==> config.mk <==
export PLATFORM = ihp-sg13g2
export DESIGN_NAME = alu_arbiter
export DESIGN_NICKNAME = d
export VERILOG_FILES = /design/src/rtl/alu_arbiter.sv
export SDC_FILE = /design/constraint.sdc
export NUM_CORES = 1
export LEC_CHECK = 0
export ABC_AREA = 1
export BUFFER_PORTS_ARGS = -buffer_cell sg13g2_buf_2
export CAP_MARGIN = 15
export CORE_MARGIN = 20
export CORE_UTILIZATION = 50
export DETAILED_ROUTE_END_ITERATION = 8
export PLACE_DENSITY = 0.82
export SLEW_MARGIN = 20
export SYNTH_ARGS = -nofsm -noshare
export SYNTH_HDL_FRONTEND = slang
export SYNTH_SLANG_ARGS = --single-unit
==> constraint.sdc <==
create_clock -name clk -period 1.9 [get_ports clk]
set_input_delay 0.19 -clock clk [delete_from_list [all_inputs] [get_ports clk]]
set_output_delay 0.19 -clock clk [all_outputs]
set_load 0.02 [all_outputs]
==> src/rtl/alu_arbiter.sv <==
// alu_arbiter: two-port round-robin arbiter/sequencer for the shared 16-bit ALU.
// A transaction is accepted in IDLE, its operands are presented to the ALU
// in ISSUE, and the captured result/flags are returned in RESP until the
// granted requester takes them. Only one transaction is in flight at a time.
//
// Ports:
//   clk, rst_n                  clock, synchronous active-low reset
//   req{0,1}_valid/ready        request handshake per requester
//   req{0,1}_a/b/op             requester operands and opcode
//   rsp{0,1}_valid/ready        response handshake per requester
//   rsp_result, rsp_flags       shared captured result, {overflow, carry, zero}
//   alu_a/b/op                  operands/opcode to the ALU
//   alu_result/zero/carry/overflow  results from the ALU
//   busy                        high whenever not IDLE
module alu_arbiter (
  input  logic        clk,
  input  logic        rst_n,
  input  logic        req0_valid,
  output logic        req0_ready,
  input  logic [15:0] req0_a,
  input  logic [15:0] req0_b,
  input  logic [3:0]  req0_op,
  input  logic        req1_valid,
  output logic        req1_ready,
  input  logic [15:0] req1_a,
  input  logic [15:0] req1_b,
  input  logic [3:0]  req1_op,
  output logic        rsp0_valid,
  input  logic        rsp0_ready,
  output logic        rsp1_valid,
  input  logic        rsp1_ready,
  output logic [15:0] rsp_result,
  output logic [2:0]  rsp_flags,
  output logic [15:0] alu_a,
  output logic [15:0] alu_b,
  output logic [3:0]  alu_op,
  input  logic [15:0] alu_result,
  input  logic        alu_zero,
  input  logic        alu_carry,
  input  logic        alu_overflow,
  output logic        busy
);

  typedef enum logic [1:0] {
    IDLE  = 2'd0,
    ISSUE = 2'd1,
    RESP  = 2'd2
  } state_t;

  state_t      state, state_nxt;
  logic        rr_ptr;
  logic        gnt_id;
  logic [15:0] op_a, op_b;
  logic [3:0]  op_code;
  logic [15:0] res_q;
  logic [2:0]  flags_q;
  logic        pick1;
  logic        accept;
  logic        rsp_done;

  always_comb begin
    state_nxt  = state;
    pick1      = 1'b0;
    accept     = 1'b0;
    rsp_done   = 1'b0;
    req0_ready = 1'b0;
    req1_ready = 1'b0;
    case (state)
      IDLE: begin
        // Requester 1 wins when it is alone, or when both contend and rr_ptr points at it.
        pick1      = req1_valid & (~req0_valid | rr_ptr);
        accept     = req0_valid | req1_valid;
        req0_ready = req0_valid & ~pick1;
        req1_ready = pick1;
        if (accept) state_nxt = ISSUE;
      end
      ISSUE: state_nxt = RESP;
      RESP: begin
        // Only the granted requester's ready can complete the response.
        rsp_done = gnt_id ? rsp1_ready : rsp0_ready;
        if (rsp_done) state_nxt = IDLE;
      end
      default: state_nxt = IDLE;
    endcase
    // Handshake outputs are forced low for the whole time reset is asserted.
    if (!rst_n) begin
      req0_ready = 1'b0;
      req1_ready = 1'b0;
    end
  end

  always_ff @(posedge clk) begin
    if (!rst_n) begin
      state   <= IDLE;
      rr_ptr  <= 1'b0;
      gnt_id  <= 1'b0;
      op_a    <= '0;
      op_b    <= '0;
      op_code <= '0;
      res_q   <= '0;
      flags_q <= '0;
    end else begin
      state <= state_nxt;
      if (state == IDLE && accept) begin
        op_a    <= pick1 ? req1_a  : req0_a;
        op_b    <= pick1 ? req1_b  : req0_b;
        op_code <= pick1 ? req1_op : req0_op;
        gnt_id  <= pick1;
      end
      if (state == ISSUE) begin
        res_q   <= alu_result;
        flags_q <= {alu_overflow, alu_carry, alu_zero};
      end
      if (rsp_done) rr_ptr <= ~gnt_id;
    end
  end

  assign rsp0_valid = rst_n & (state == RESP) & ~gnt_id;
  assign rsp1_valid = rst_n & (state == RESP) &  gnt_id;
  assign busy       = rst_n & (state != IDLE);
  assign alu_a      = rst_n ? op_a    : '0;
  assign alu_b      = rst_n ? op_b    : '0;
  assign alu_op     = rst_n ? op_code : '0;
  assign rsp_result = res_q;
  assign rsp_flags  = flags_q;

endmodule

Yosys cells after proc, flatten, opt, wreduce, memory -nomap -nowiden
Index checks and enable logic that the tools add are counted.
{ "classes": {"n_eq_ne": 4, "n_mux": 16, "bitwise": 11, "reduce_logical": 4} }
{ "ops": {"columns": ["operator", "count"], "rows": [
  ["$mux W16", 4],
  ["$mux W4", 2],
  ["$mux W1", 7],
  ["$and A1 B1 Y1", 6],
  ["$pmux W2 S3", 1],
  ["$mux W2", 2],
  ["$ne A2 B2 Y1 const B", 2],
  ["$not A1 Y1", 3],
  ["$eq A2 B1 Y1 const B", 1],
  ["$eq A2 B2 Y1 const B", 1],
  ["$logic_not A2 Y1", 1],
  ["$or A1 B1 Y1", 2],
  ["$reduce_and A2 Y1", 1],
  ["$reduce_bool A2 Y1", 1],
  ["$logic_and A1 B1 Y1", 1]
]} }
{ "totals": {"reg_bits": 59, "inputBits": 97, "elab_cells": 43} }

Longest topological paths before layout
Gate-level depths: netlist of the first run.
{ "depth": {"word_depth": 7, "depth_mapped": 9, "mapped_depth_nobuf": 7} }

Worst setup path after synthesis of the first run
No wires, ideal clock.
{ "synth_timing": {"path_kind": "input -> output", "start": "input port rst_n", "end": "output port rsp1_valid", "t_arrival_ns": 0.708, "required_ns": 1.710, "path_slack_ns": 1.002, "cell_stages": 4, "path_buffers": 2, "cell_sequence": "buf_1 > buf_2 > nand3_1 > nor2b_1"} }
{ "synth_via": {"elab_chain_cells": 2} }
{ "synth_rtl": {"columns": ["element", "line_no", "text"], "rows": [
  ["start: declaration", "17", "input logic rst_n,"],
  ["$and A1 B1 Y1 (2 in series)", "119", "assign rsp1_valid = rst_n & (state == RESP) & gnt_id;"],
  ["end: declaration", "30", "output logic rsp1_valid,"]
]} }
No other way between the ends.

Worst setup path in the final report of the first run
{ "layout_timing": {"start": "register state[1]", "end": "output port req1_ready"} }
{ "layout_via": {"elab_chain_cells": 3} }
{ "layout_rtl": {"columns": ["element", "line_no", "text"], "rows": [
  ["start: declaration", "50", "state_t state, state_nxt;"],
  ["start signal: assignment", "103", "state <= state_nxt;"],
  ["$logic_not A2 Y1", "68", "case (state)"],
  ["$mux W1", "68", null],
  ["$mux W1", "86", "if (!rst_n) begin"],
  ["end: declaration", "24", "output logic req1_ready,"]
]} }
No other way between the ends.

==> results.json, run 1 <==
{
  "cts_max_path_buffers": 2,
  "synth.area.top_cells": "dfrbpq_1 (47%), nand2_1 (22%), inv_1 (12%)",
  "diodes": 0,
  "synth_most_common_cell": "nand2_1",
  "dpl-instance-area_um2": 7910,
  "critPathMaxFanout": 7,
  "overflow": 0,
  "gp_routability_congestion": 0.615,
  "p_total_mw": 3.35,
  "path_delay_family": "simple AND/OR/NAND/NOR gates",
  "dieArea_um2": 22800,
  "cp.arrival_ps": 1210,
  "layout.nets": 839,
  "nWellTaps": 0,
  "ir_worst_vdd_v": 0.00607,
  "pwr-share-seq": 0.560,
  "p_sw_mw": 0.669,
  "yosys.cell_types.count": 16,
  "yosysTopAreaCellShare": 0.470,
  "cts.clk_slew.worst_paths_ps": 30,
  "finalHoldViolCount": 0,
  "synth_seq_cells": 59,
  "grt_pass1_vias": 3525,
  "cts-hold-fix-buffers": 0,
  "root_buffer": "buf_4",
  "yosysSeqAreaShare": 0.470,
  "rr_worst_depth": 7,
  "setup_violations": 0,
  "drt-pass1-iter-count": 4,
  "pwr-share-clk": 0.295,
  "postSynthAreaPerCell_um2": 12.4,
  "yosys_most_used_dff": "dfrbpq_1",
  "crit_path_max_incr_delay_ps": 320,
  "port_buffers": 156,
  "cts.sinks": 59,
  "run_status": "finished with violations",
  "row_count": 28,
  "sw_frac_of_total": 0.200,
  "crit_required_ps": 1710,
  "hold_path_class": "primary input to flop",
  "grt_pass1_wl_um": 21800,
  "yosys_warnings": 1,
  "synth_area_um2": 6150,
  "multi_input_area_um2": 2190,
  "crit_type": "flop to primary output",
  "drv_fanout": 1,
  "crit_slowest_cell": "nand3_1",
  "postCtsSetupBuffers": 0,
  "die_y_um": 151,
  "drtAntennaViolNets": 0,
  "h-tree-depth": 4,
  "failed_checks": "max-fanout violations",
  "die_width_um": 151,
  "final_util": 0.716,
  "rsz0062_at_grt": "no",
  "power_leakage_nw": 248,
  "pwr-share-comb": 0.144,
  "power_density_nw_per_um2": 401,
  "drt-total-wl_um": 14100,
  "wl_metal4_um": 298,
  "drt-metal2-wl_um": 7010,
  "metal3_wirelength_um": 6830,
  "start_kind": "flop",
  "end_kind": "primary output",
  "cts_made_buffers": 17,
  "fillers": 611,
  "fmax_mhz": 715,
  "syn-instance-count": 496,
  "maxCapViolations": 0,
  "drc": 0,
  "vias": 3379,
  "antenna_found_initial": 0,
  "cts_tree": "done",
  "fin_area_um2": 8360,
  "worst_pin_slew_ps": 403,
  "ios": 157,
  "hold_path_end": "rsp_flags[2]",
  "tns_ps": 0,
  "p_int_mw": 2.68,
  "finClkSkew_ps": 2.74,
  "crit_path_cell_trace": "nor2_2 > nand3_1 > nor2_1 > buf_2",
  "relSlewSlack": 0.839,
  "grt_max_degree": 17,
  "crit_buf_inv": 1,
  "post_drt_wl_per_cell_um": 19.0,
  "initial_core_util": 0.527,
  "hp-start": "alu_overflow",
  "viasPerCell": 4.54,
  "seqCellArea_um2": 2890,
  "min_period_over_period": 0.736,
  "synth_common_cells": "nand2_1 (186), inv_1 (131), dfrbpq_1 (59), nand3_1 (38), o21ai_1 (23)",
  "drt-initial-drc-count": 130,
  "layout_min_cycle_time_ps": 1400,
  "yosysTopAreaCell": "dfrbpq_1",
  "layout-drive-gt1-share": 0.238,
  "syn_to_final_growth_pct": 35.9,
  "rr_startpoint": "state[1]",
  "insertion_delay_ps": 330,
  "r2r-end": "op_b[1]",
  "cts.repair.resized": 0,
  "r2r_slack_ps": 600,
  "drv_slew": 0,
  "coreArea_um2": 11700,
  "grt_use_total": 0.0865,
  "hold_depth": 3,
  "dp_hpwl_um": 12000
}
cells by family (layout without fill, tap and decap cells):
logic type,after synthesis,in the layout,share of synthesized area
AO/OA/AOI/OAI,44,44,0.0649
AND/OR/NAND/NOR,234,234,0.290
other,1,59,0.00118
flip-flops,59,59,0.470
buffers and inverters,158,349,0.174
layout by cell type (no fill, tap or decap), types with 2 or more instances in the layout:
cell | synthesis | final
tiehi | 1 | 59
inv_1 | 131 | 136
dfrbpq_1 | 59 | 59
buf_8 | 7 | 16
a21oi_1 | 21 | 21
nor2b_1 | 2 | 2
nor2_1 | 4 | 4
dlygate4sd3_1 | 0 | 2
nand2_1 | 186 | 186
nand3_1 | 38 | 38
o21ai_1 | 23 | 23
buf_1 | 7 | 36
nor2_2 | 2 | 2
buf_2 | 9 | 158
through the flow:
stage	hold slack, ps	setup WS (ps)	std cells
final	24.6	501	745
after global routing	1.01	385	745
after CTS	10.9	470	743
after detailed placement	302	607	721
after global placement	288	641	721
after floorplan	273	1000	554
layer usage:
layer / part of all wire / vias up / global-route usage
Metal1: - / 1920 / -
Metal2: 0.50 / 1403 / 0.202
Metal3: 0.48 / 56 / 0.149
Metal4: 0.021 / 0 / 0
Metal5: 0 / - / 0
power groups by stage:
stage | clock [mW] | combinational, mW | sequential [mW]
6_report | 0.990 | 0.483 | 1.88
5_1_grt | 1.07 | 0.542 | 1.89
4_1_cts | 1.01 | 0.484 | 1.88
3_5_place_dp | 0 | 0.482 | 1.89
3_3_place_gp | 0 | 0.469 | 1.89
2_1_floorplan | 0 | 0.282 | 1.91
worst min-delay path, cell delays in order:
cell     delay (ps)
buf_2            60
inv_1            30
a21oi_1          50
registers in the layout, indices dropped and copies added, names as in the netlist:
name and flops:
op_a 16, rr_ptr 1, rsp_result 16, op_b 16
gnt_id 1, op_code 4, rsp_flags 3, state 2
area by class of cell:
type                    count  area share
multi-input cells         278       0.261
inverters                 131      0.0852
tie cells                  59      0.0512
clock buffers              17      0.0469
clock inverters             5     0.00325
flip-flops and latches     59       0.346
repair buffers            196       0.207
how the worst max path moves through the flow:
| stage | start | endpoint | slack [ps] | cells past startpoint |
|---|---|---|---|---|
| final | state[1] | req1_ready | 500 | 4 |
| after global routing | state[1] | req1_ready | 390 | 4 |
| after floorplan | rst_n | rsp1_valid | 1000 | 4 |
| after CTS | state[1] | req1_ready | 470 | 4 |
| after global placement | req0_valid | op_code[1] | 640 | 8 |
| after detailed placement | state[1] | op_a[1] | 610 | 7 |
Power figures use the tool's default switching activity.
==> run 2: changes to the inputs <==
- ABC_AREA: 1 -> 0
- CORE_UTILIZATION: 50 -> 46
- PLACE_DENSITY: 0.82 -> 0.79
- clock period: 1.9 -> 1.2 ns (I/O delays scaled with it)
==> run 2 against run 1 <==
  * The flow still finishes with violations (max-fanout violations)
  * Clock power grew 63%
  * Synthesized cell count shrank 17%
  * Utilization increased by 0.59 points
  * Final cell count is 1.9% lower
  * Sequential power increased by 57%
  * Largest power group unchanged
  * Synthesized area rose by 5.9%
  * First-iteration DRC count is 83% higher
  * Global-route usage grew 0.73 points
  * Setup slack lost 460 ps
  * Hold slack gained 6.4 ps
  * Register-to-register slack got worse by 490 ps
==> results.json, run 2 <==
{
  "run_status": "finished with violations",
  "drv_fanout": 1,
  "synth_comb_area_leader": "compound AO/OA/AOI/OAI gates",
  "hold_depth": 4,
  "min_period_over_period": 0.965,
  "overflow": 0,
  "hold_path_end": "state[1]",
  "drt-initial-drc-count": 238,
  "yosys_warnings": 1,
  "critPathMaxFanout": 8,
  "viasPerCell": 5.53,
  "ir_worst_vdd_v": 0.0135,
  "power_leakage_nw": 316,
  "layout_commonest_cell": "buf_2",
  "setup_ws_ps": 42.0,
  "drt-total-wl_um": 17800,
  "yosysTopAreaCell": "dfrbpq_1",
  "layout.nets": 825,
  "worst_pin_slew_ps": 189,
  "vias": 4043,
  "p_int_mw": 4.44,
  "grt_max_degree": 17,
  "grt_use_total": 0.0937,
  "crit_buf_inv": 2,
  "h-tree-depth": 4,
  "synth-xor-area-share": 0,
  "cts.sinks": 59,
  "r2r_slack_ps": 110,
  "rr_worst_depth": 6,
  "cts_tree": "done",
  "fmax_mhz": 864,
  "finalHoldViolCount": 0,
  "synthMuxAreaShare": 0,
  "row_count": 30,
  "synth_compound_area_frac": 0.242,
  "layout-drive-gt1-share": 0.282,
  "yosys_most_used_dff": "dfrbpq_1",
  "cts_max_path_buffers": 2,
  "synth_area_um2": 6520,
  "diodes": 0,
  "cp.arrival_ps": 1040,
  "crit_path_cell_trace": "or2_2 > buf_8 > nor4_2 > buf_2",
  "insertion_delay_ps": 330,
  "r2r-end": "op_b[15]",
  "post_drt_wl_per_cell_um": 24.4,
  "nWellTaps": 0,
  "synth.area.top_cells": "dfrbpq_1 (44%), a221oi_1 (16%), and2_1 (5.2%)",
  "antenna_found_initial": 0,
  "root_buffer": "buf_4",
  "layout_min_cycle_time_ps": 1160,
  "relSlewSlack": 0.925,
  "pwr-share-comb": 0.190,
  "pwr-share-seq": 0.524,
  "initial_core_util": 0.485,
  "die_width_um": 159,
  "gp_routability_congestion": 0.571,
  "syn_to_final_growth_pct": 48.9,
  "rsz0062_at_grt": "yes",
  "die_y_um": 159,
  "coreArea_um2": 13400,
  "grt_pass1_wl_um": 27200,
  "cts.clk_slew.worst_paths_ps": 30,
  "maxCapViolations": 0,
  "crit_slowest_cell": "dfrbpq_2",
  "failed_checks": "max-fanout violations",
  "pwr-share-clk": 0.286,
  "synth_seq_cells": 59,
  "port_buffers": 156,
  "yosysTopAreaCellShare": 0.443,
  "sw_frac_of_total": 0.211,
  "p_sw_mw": 1.19,
  "start_kind": "flop",
  "mostFrequentLayoutCells": "buf_2 (167), a221oi_1 (72), tiehi (59)",
  "synth-simple-area-share": 0.172,
  "yosysSeqAreaShare": 0.443,
  "end_kind": "primary output",
  "synth_most_common_cell": "a221oi_1",
  "postSynthAreaPerCell_um2": 15.9,
  "dp_hpwl_um": 13700,
  "crit_type": "flop to primary output",
  "drt-pass1-iter-count": 4,
  "grt_pass1_vias": 4133,
  "path_delay_family": "simple AND/OR/NAND/NOR gates",
  "preCtsSetupSlack_ps": 102,
  "drtAntennaViolNets": 0,
  "dieArea_um2": 25300,
  "hold_path_class": "primary input to flop",
  "setup_violations": 0,
  "yosys.cell_types.count": 24,
  "tns_ps": 0,
  "synth_common_cells": "a221oi_1 (72), dfrbpq_1 (59), nor2_1 (39), inv_1 (38)",
  "hp-start": "rsp1_ready",
  "drv_slew": 0,
  "crit_required_ps": 1080,
  "syn-instance-count": 410,
  "crit_path_max_incr_delay_ps": 200,
  "power_density_nw_per_um2": 579,
  "rr_startpoint": "state[1]",
  "finClkSkew_ps": 8.75,
  "ios": 157,
  "cts_made_buffers": 17,
  "drc": 0
}
[run 2: changes by cell type in the layout (fill, tap and decap cells not counted), sizes merged, moves of 36 or more]
cell         delta
a221oi         +72
and2           +37
buf            +37
dlygate4sd3    +54
inv            -91
nand2         -165
nand3          -36
[run 2: worst register-to-register path, stage delays in order (launching register included)]
cell	delay [ps]
dfrbpq_2	210
or2_2	110
buf_1	170
buf_8	130
buf_4	110
a221oi_1	50
a221oi_1	160
[run 2: stage by stage]
step / utilization / instance area [um^2] / std cells / hold slack, ps / power, mW
6_report: 0.722 / 9700 / 731 / 31.1 / 5.62
5_1_grt: 0.722 / 9700 / 731 / 4.16 / 5.83
4_1_cts: 0.719 / 9670 / 731 / 21.9 / 5.62
3_5_place_dp: 0.618 / 8300 / 652 / 297 / 3.89
3_3_place_gp: 0.618 / 8300 / 652 / 290 / 3.86
2_1_floorplan: - / 6940 / 468 / 226 / 3.61
[run 2: per-layer routing]
layer	wire, um	track usage	part of all wire
Metal2	9510	0.242	0.53
Metal3	7470	0.143	0.42
Metal4	846	0.00267	0.047
Metal5	7	0	0.00039
[run 2: area by class of cell]
| cell class | instances | area (um^2) |
|---|---|---|
| Multi-Input combinational cell | 264 | 2720 |
| Sequential cell | 59 | 2900 |
| Inverter | 40 | 229 |
| Fill cell | 601 | 3740 |
| Tie cell | 59 | 428 |
| Timing Repair Buffer | 287 | 3010 |
| Clock inverter | 5 | 27.2 |
| Clock buffer | 17 | 392 |
[run 2: cells by family after synthesis]
group | Yosys count
and+or+nand+nor | 133
other | 1
buffers and inverters | 86
DFF | 59
AOI/OAI and AO/OA | 131
[run 2: repair_timing]
item,in CTS,in global routing
setup buffers,1,0
pin swaps,1,0
endpoints found under the hold margin,56,0
hold buffers,56,0
gates resized for setup,5,8
setup endpoints to repair,2,7
[run 2: worst max-delay path by stage]
stage / endpoint / cells past startpoint / startpoint / slack, ps
after global routing: req1_ready / 4 / state[1] / -30
after CTS: req0_ready / 3 / state[1] / 0.7
after detailed placement: op_a[11] / 6 / req1_valid / 100
after floorplan: req0_ready / 4 / state[1] / 260
after global placement: op_a[9] / 6 / req1_valid / 170
final: req1_ready / 4 / state[1] / 40
[run 2: power groups by stage]
stage	sequential [mW]	clock [mW]	combinational, mW
floorplan	2.98	0	0.632
global placement	2.96	0	0.898
detailed placement	2.97	0	0.922
CTS	2.94	1.64	1.04
global route	2.95	1.71	1.16
finish	2.95	1.61	1.07
==> run 3: changes to the inputs <==
- CORE_UTILIZATION: 46 -> 40
- PLACE_DENSITY: 0.79 -> 0.7
==> run 3 against run 2 <==
  * The run still ends with max-fanout violations unresolved
  * Wire length shrank 0.94%
  * Largest power group unchanged
  * Clock skew shrank 6.0 ps
  * Critical path type unchanged
  * Setup slack improved by 12 ps
  * Sequential power about the same
  * Register-to-register slack got worse by 20 ps
  * Final cell count grew 0.41%
  * Design area is essentially flat
  * Via count fell by 1.6%
  * Largest cell class unchanged
  * Clock-buffer cell count unchanged
  * Utilization fell by 11 points
  * Global-route usage decreased by 1.0 points
==> results.json, run 3 (same netlist as run 2, synthesis figures left out) <==
{
  "dp_hpwl_um": 13600,
  "power_density_nw_per_um2": 577,
  "drt-pass1-iter-count": 4,
  "syn_to_final_growth_pct": 49.0,
  "grt_max_degree": 17,
  "die_width_um": 168,
  "relSlewSlack": 0.923,
  "preCtsSetupSlack_ps": 93.0,
  "worst_pin_slew_ps": 192,
  "insertion_delay_ps": 330,
  "rr_startpoint": "rr_ptr",
  "fmax_mhz": 873,
  "layout-drive-gt1-share": 0.281,
  "drt-initial-drc-count": 295,
  "dpl-instance-area_um2": 8330,
  "hold_depth": 3,
  "root_buffer": "buf_4",
  "grt_pass1_vias": 4131,
  "cts_made_buffers": 17,
  "die_y_um": 168,
  "r2r-end": "op_a[0]",
  "cts.clk_slew.worst_paths_ps": 30,
  "overflow": 0,
  "fillers": 823,
  "cts_tree": "done",
  "final_util": 0.612,
  "cts.sinks": 59,
  "layout_commonest_cell": "buf_2",
  "crit_buf_inv": 2,
  "maxCapViolations": 0,
  "hp-start": "req0_a[4]",
  "hold_path_class": "primary input to flop",
  "ios": 157,
  "vias": 3980,
  "power_leakage_nw": 461,
  "post_drt_wl_per_cell_um": 24.1,
  "mostFrequentLayoutCells": "buf_2 (168), a221oi_1 (72), buf_1 (60)",
  "drc": 0,
  "failed_checks": "max-fanout violations",
  "coreArea_um2": 15900,
  "rsz0062_at_grt": "yes",
  "crit_path_cell_trace": "or2_1 > buf_4 > nor4_2 > buf_2",
  "row_count": 33,
  "crit_path_max_incr_delay_ps": 190,
  "path_delay_family": "simple AND/OR/NAND/NOR gates",
  "grt_pass1_wl_um": 26900,
  "end_kind": "primary output",
  "grt_use_total": 0.0835,
  "finClkSkew_ps": 2.74,
  "rr_worst_depth": 6,
  "crit_type": "flop to primary output",
  "ir_worst_vdd_v": 0.00953,
  "diodes": 0,
  "viasPerCell": 5.42,
  "cp.arrival_ps": 1030,
  "min_period_over_period": 0.955,
  "initial_core_util": 0.411,
  "drtAntennaViolNets": 0,
  "dieArea_um2": 28100,
  "nWellTaps": 0,
  "setup_violations": 0,
  "cts_max_path_buffers": 2,
  "drv_slew": 0,
  "start_kind": "flop",
  "finalHoldViolCount": 0,
  "port_buffers": 156,
  "layout_min_cycle_time_ps": 1150,
  "crit_slowest_cell": "dfrbpq_2",
  "drt-total-wl_um": 17700,
  "gp_routability_congestion": 0.578,
  "antenna_found_initial": 0,
  "setup_ws_ps": 54.3,
  "critPathMaxFanout": 5,
  "fin_area_um2": 9710,
  "h-tree-depth": 4,
  "drv_fanout": 1,
  "hold_path_end": "op_a[4]",
  "r2r_slack_ps": 90,
  "layout.nets": 828,
  "run_status": "finished with violations",
  "crit_required_ps": 1080
}
==> run 3: layout make-up <==
cell class | instances | area, um^2 | area share
Multi-Input combinational cell | 264 | 2730 | 0.281
Clock inverter | 5 | 27.2 | 0.00280
Inverter | 40 | 229 | 0.0235
Tie cell | 59 | 428 | 0.0441
Sequential cell | 59 | 2900 | 0.298
Timing Repair Buffer | 290 | 3010 | 0.310
Clock buffer | 17 | 392 | 0.0404
==> run 3: stage by stage <==
stage / cells / total power [mW] / hold slack [ps] / TNS, ps
after floorplan: 468 / 3.61 / 226 / 0
after detailed placement: 652 / 3.90 / 296 / 0
final: 734 / 5.60 / 14.9 / 0
after CTS: 727 / 5.62 / 0.699 / -0.916
after global placement: 651 / 3.87 / 289 / 0
after global routing: 734 / 5.83 / 3.37 / -44.8
==> run 3: routing by layer <==
metal	up-vias	global-route usage	wire, um
Metal2	1770	0.215	9330
Metal4	2	0.000162	620
Metal1	2081	-	-
Metal5	-	0	3
Metal3	127	0.129	7710
==> run 3: worst min-delay path: cells and delay by family <==
family | cells | cell delay (ps)
buffers and inverters | 1 | 60
AO/OA/AOI/OAI | 2 | 130
==> run 3: how the worst max path moves through the flow <==
stage                     startpoint         end  cells past startpoint
final                       state[0]  req0_ready                      4
after global routing          rr_ptr  req1_ready                      4
after CTS                   state[1]  req0_ready                      4
after detailed placement  req0_valid     op_a[4]                      6
after global placement    req0_valid     op_a[0]                      6
after floorplan             state[1]  req0_ready                      4
==> run 3: repair_timing <==
action | CTS | global route
setup buffers | 0 | 8
gates resized for setup | 6 | 3
hold buffers | 53 | 0
endpoints found under the setup margin | 2 | 4
pin swaps | 0 | 3
hold endpoints to repair | 53 | 0
==> run 3: report_power, final <==
part | switching [mW] | internal [mW]
clock | 0.579 | 1.01
combinational | 0.554 | 0.508
sequential | 0.0404 | 2.90
total | 1.17 | 4.43
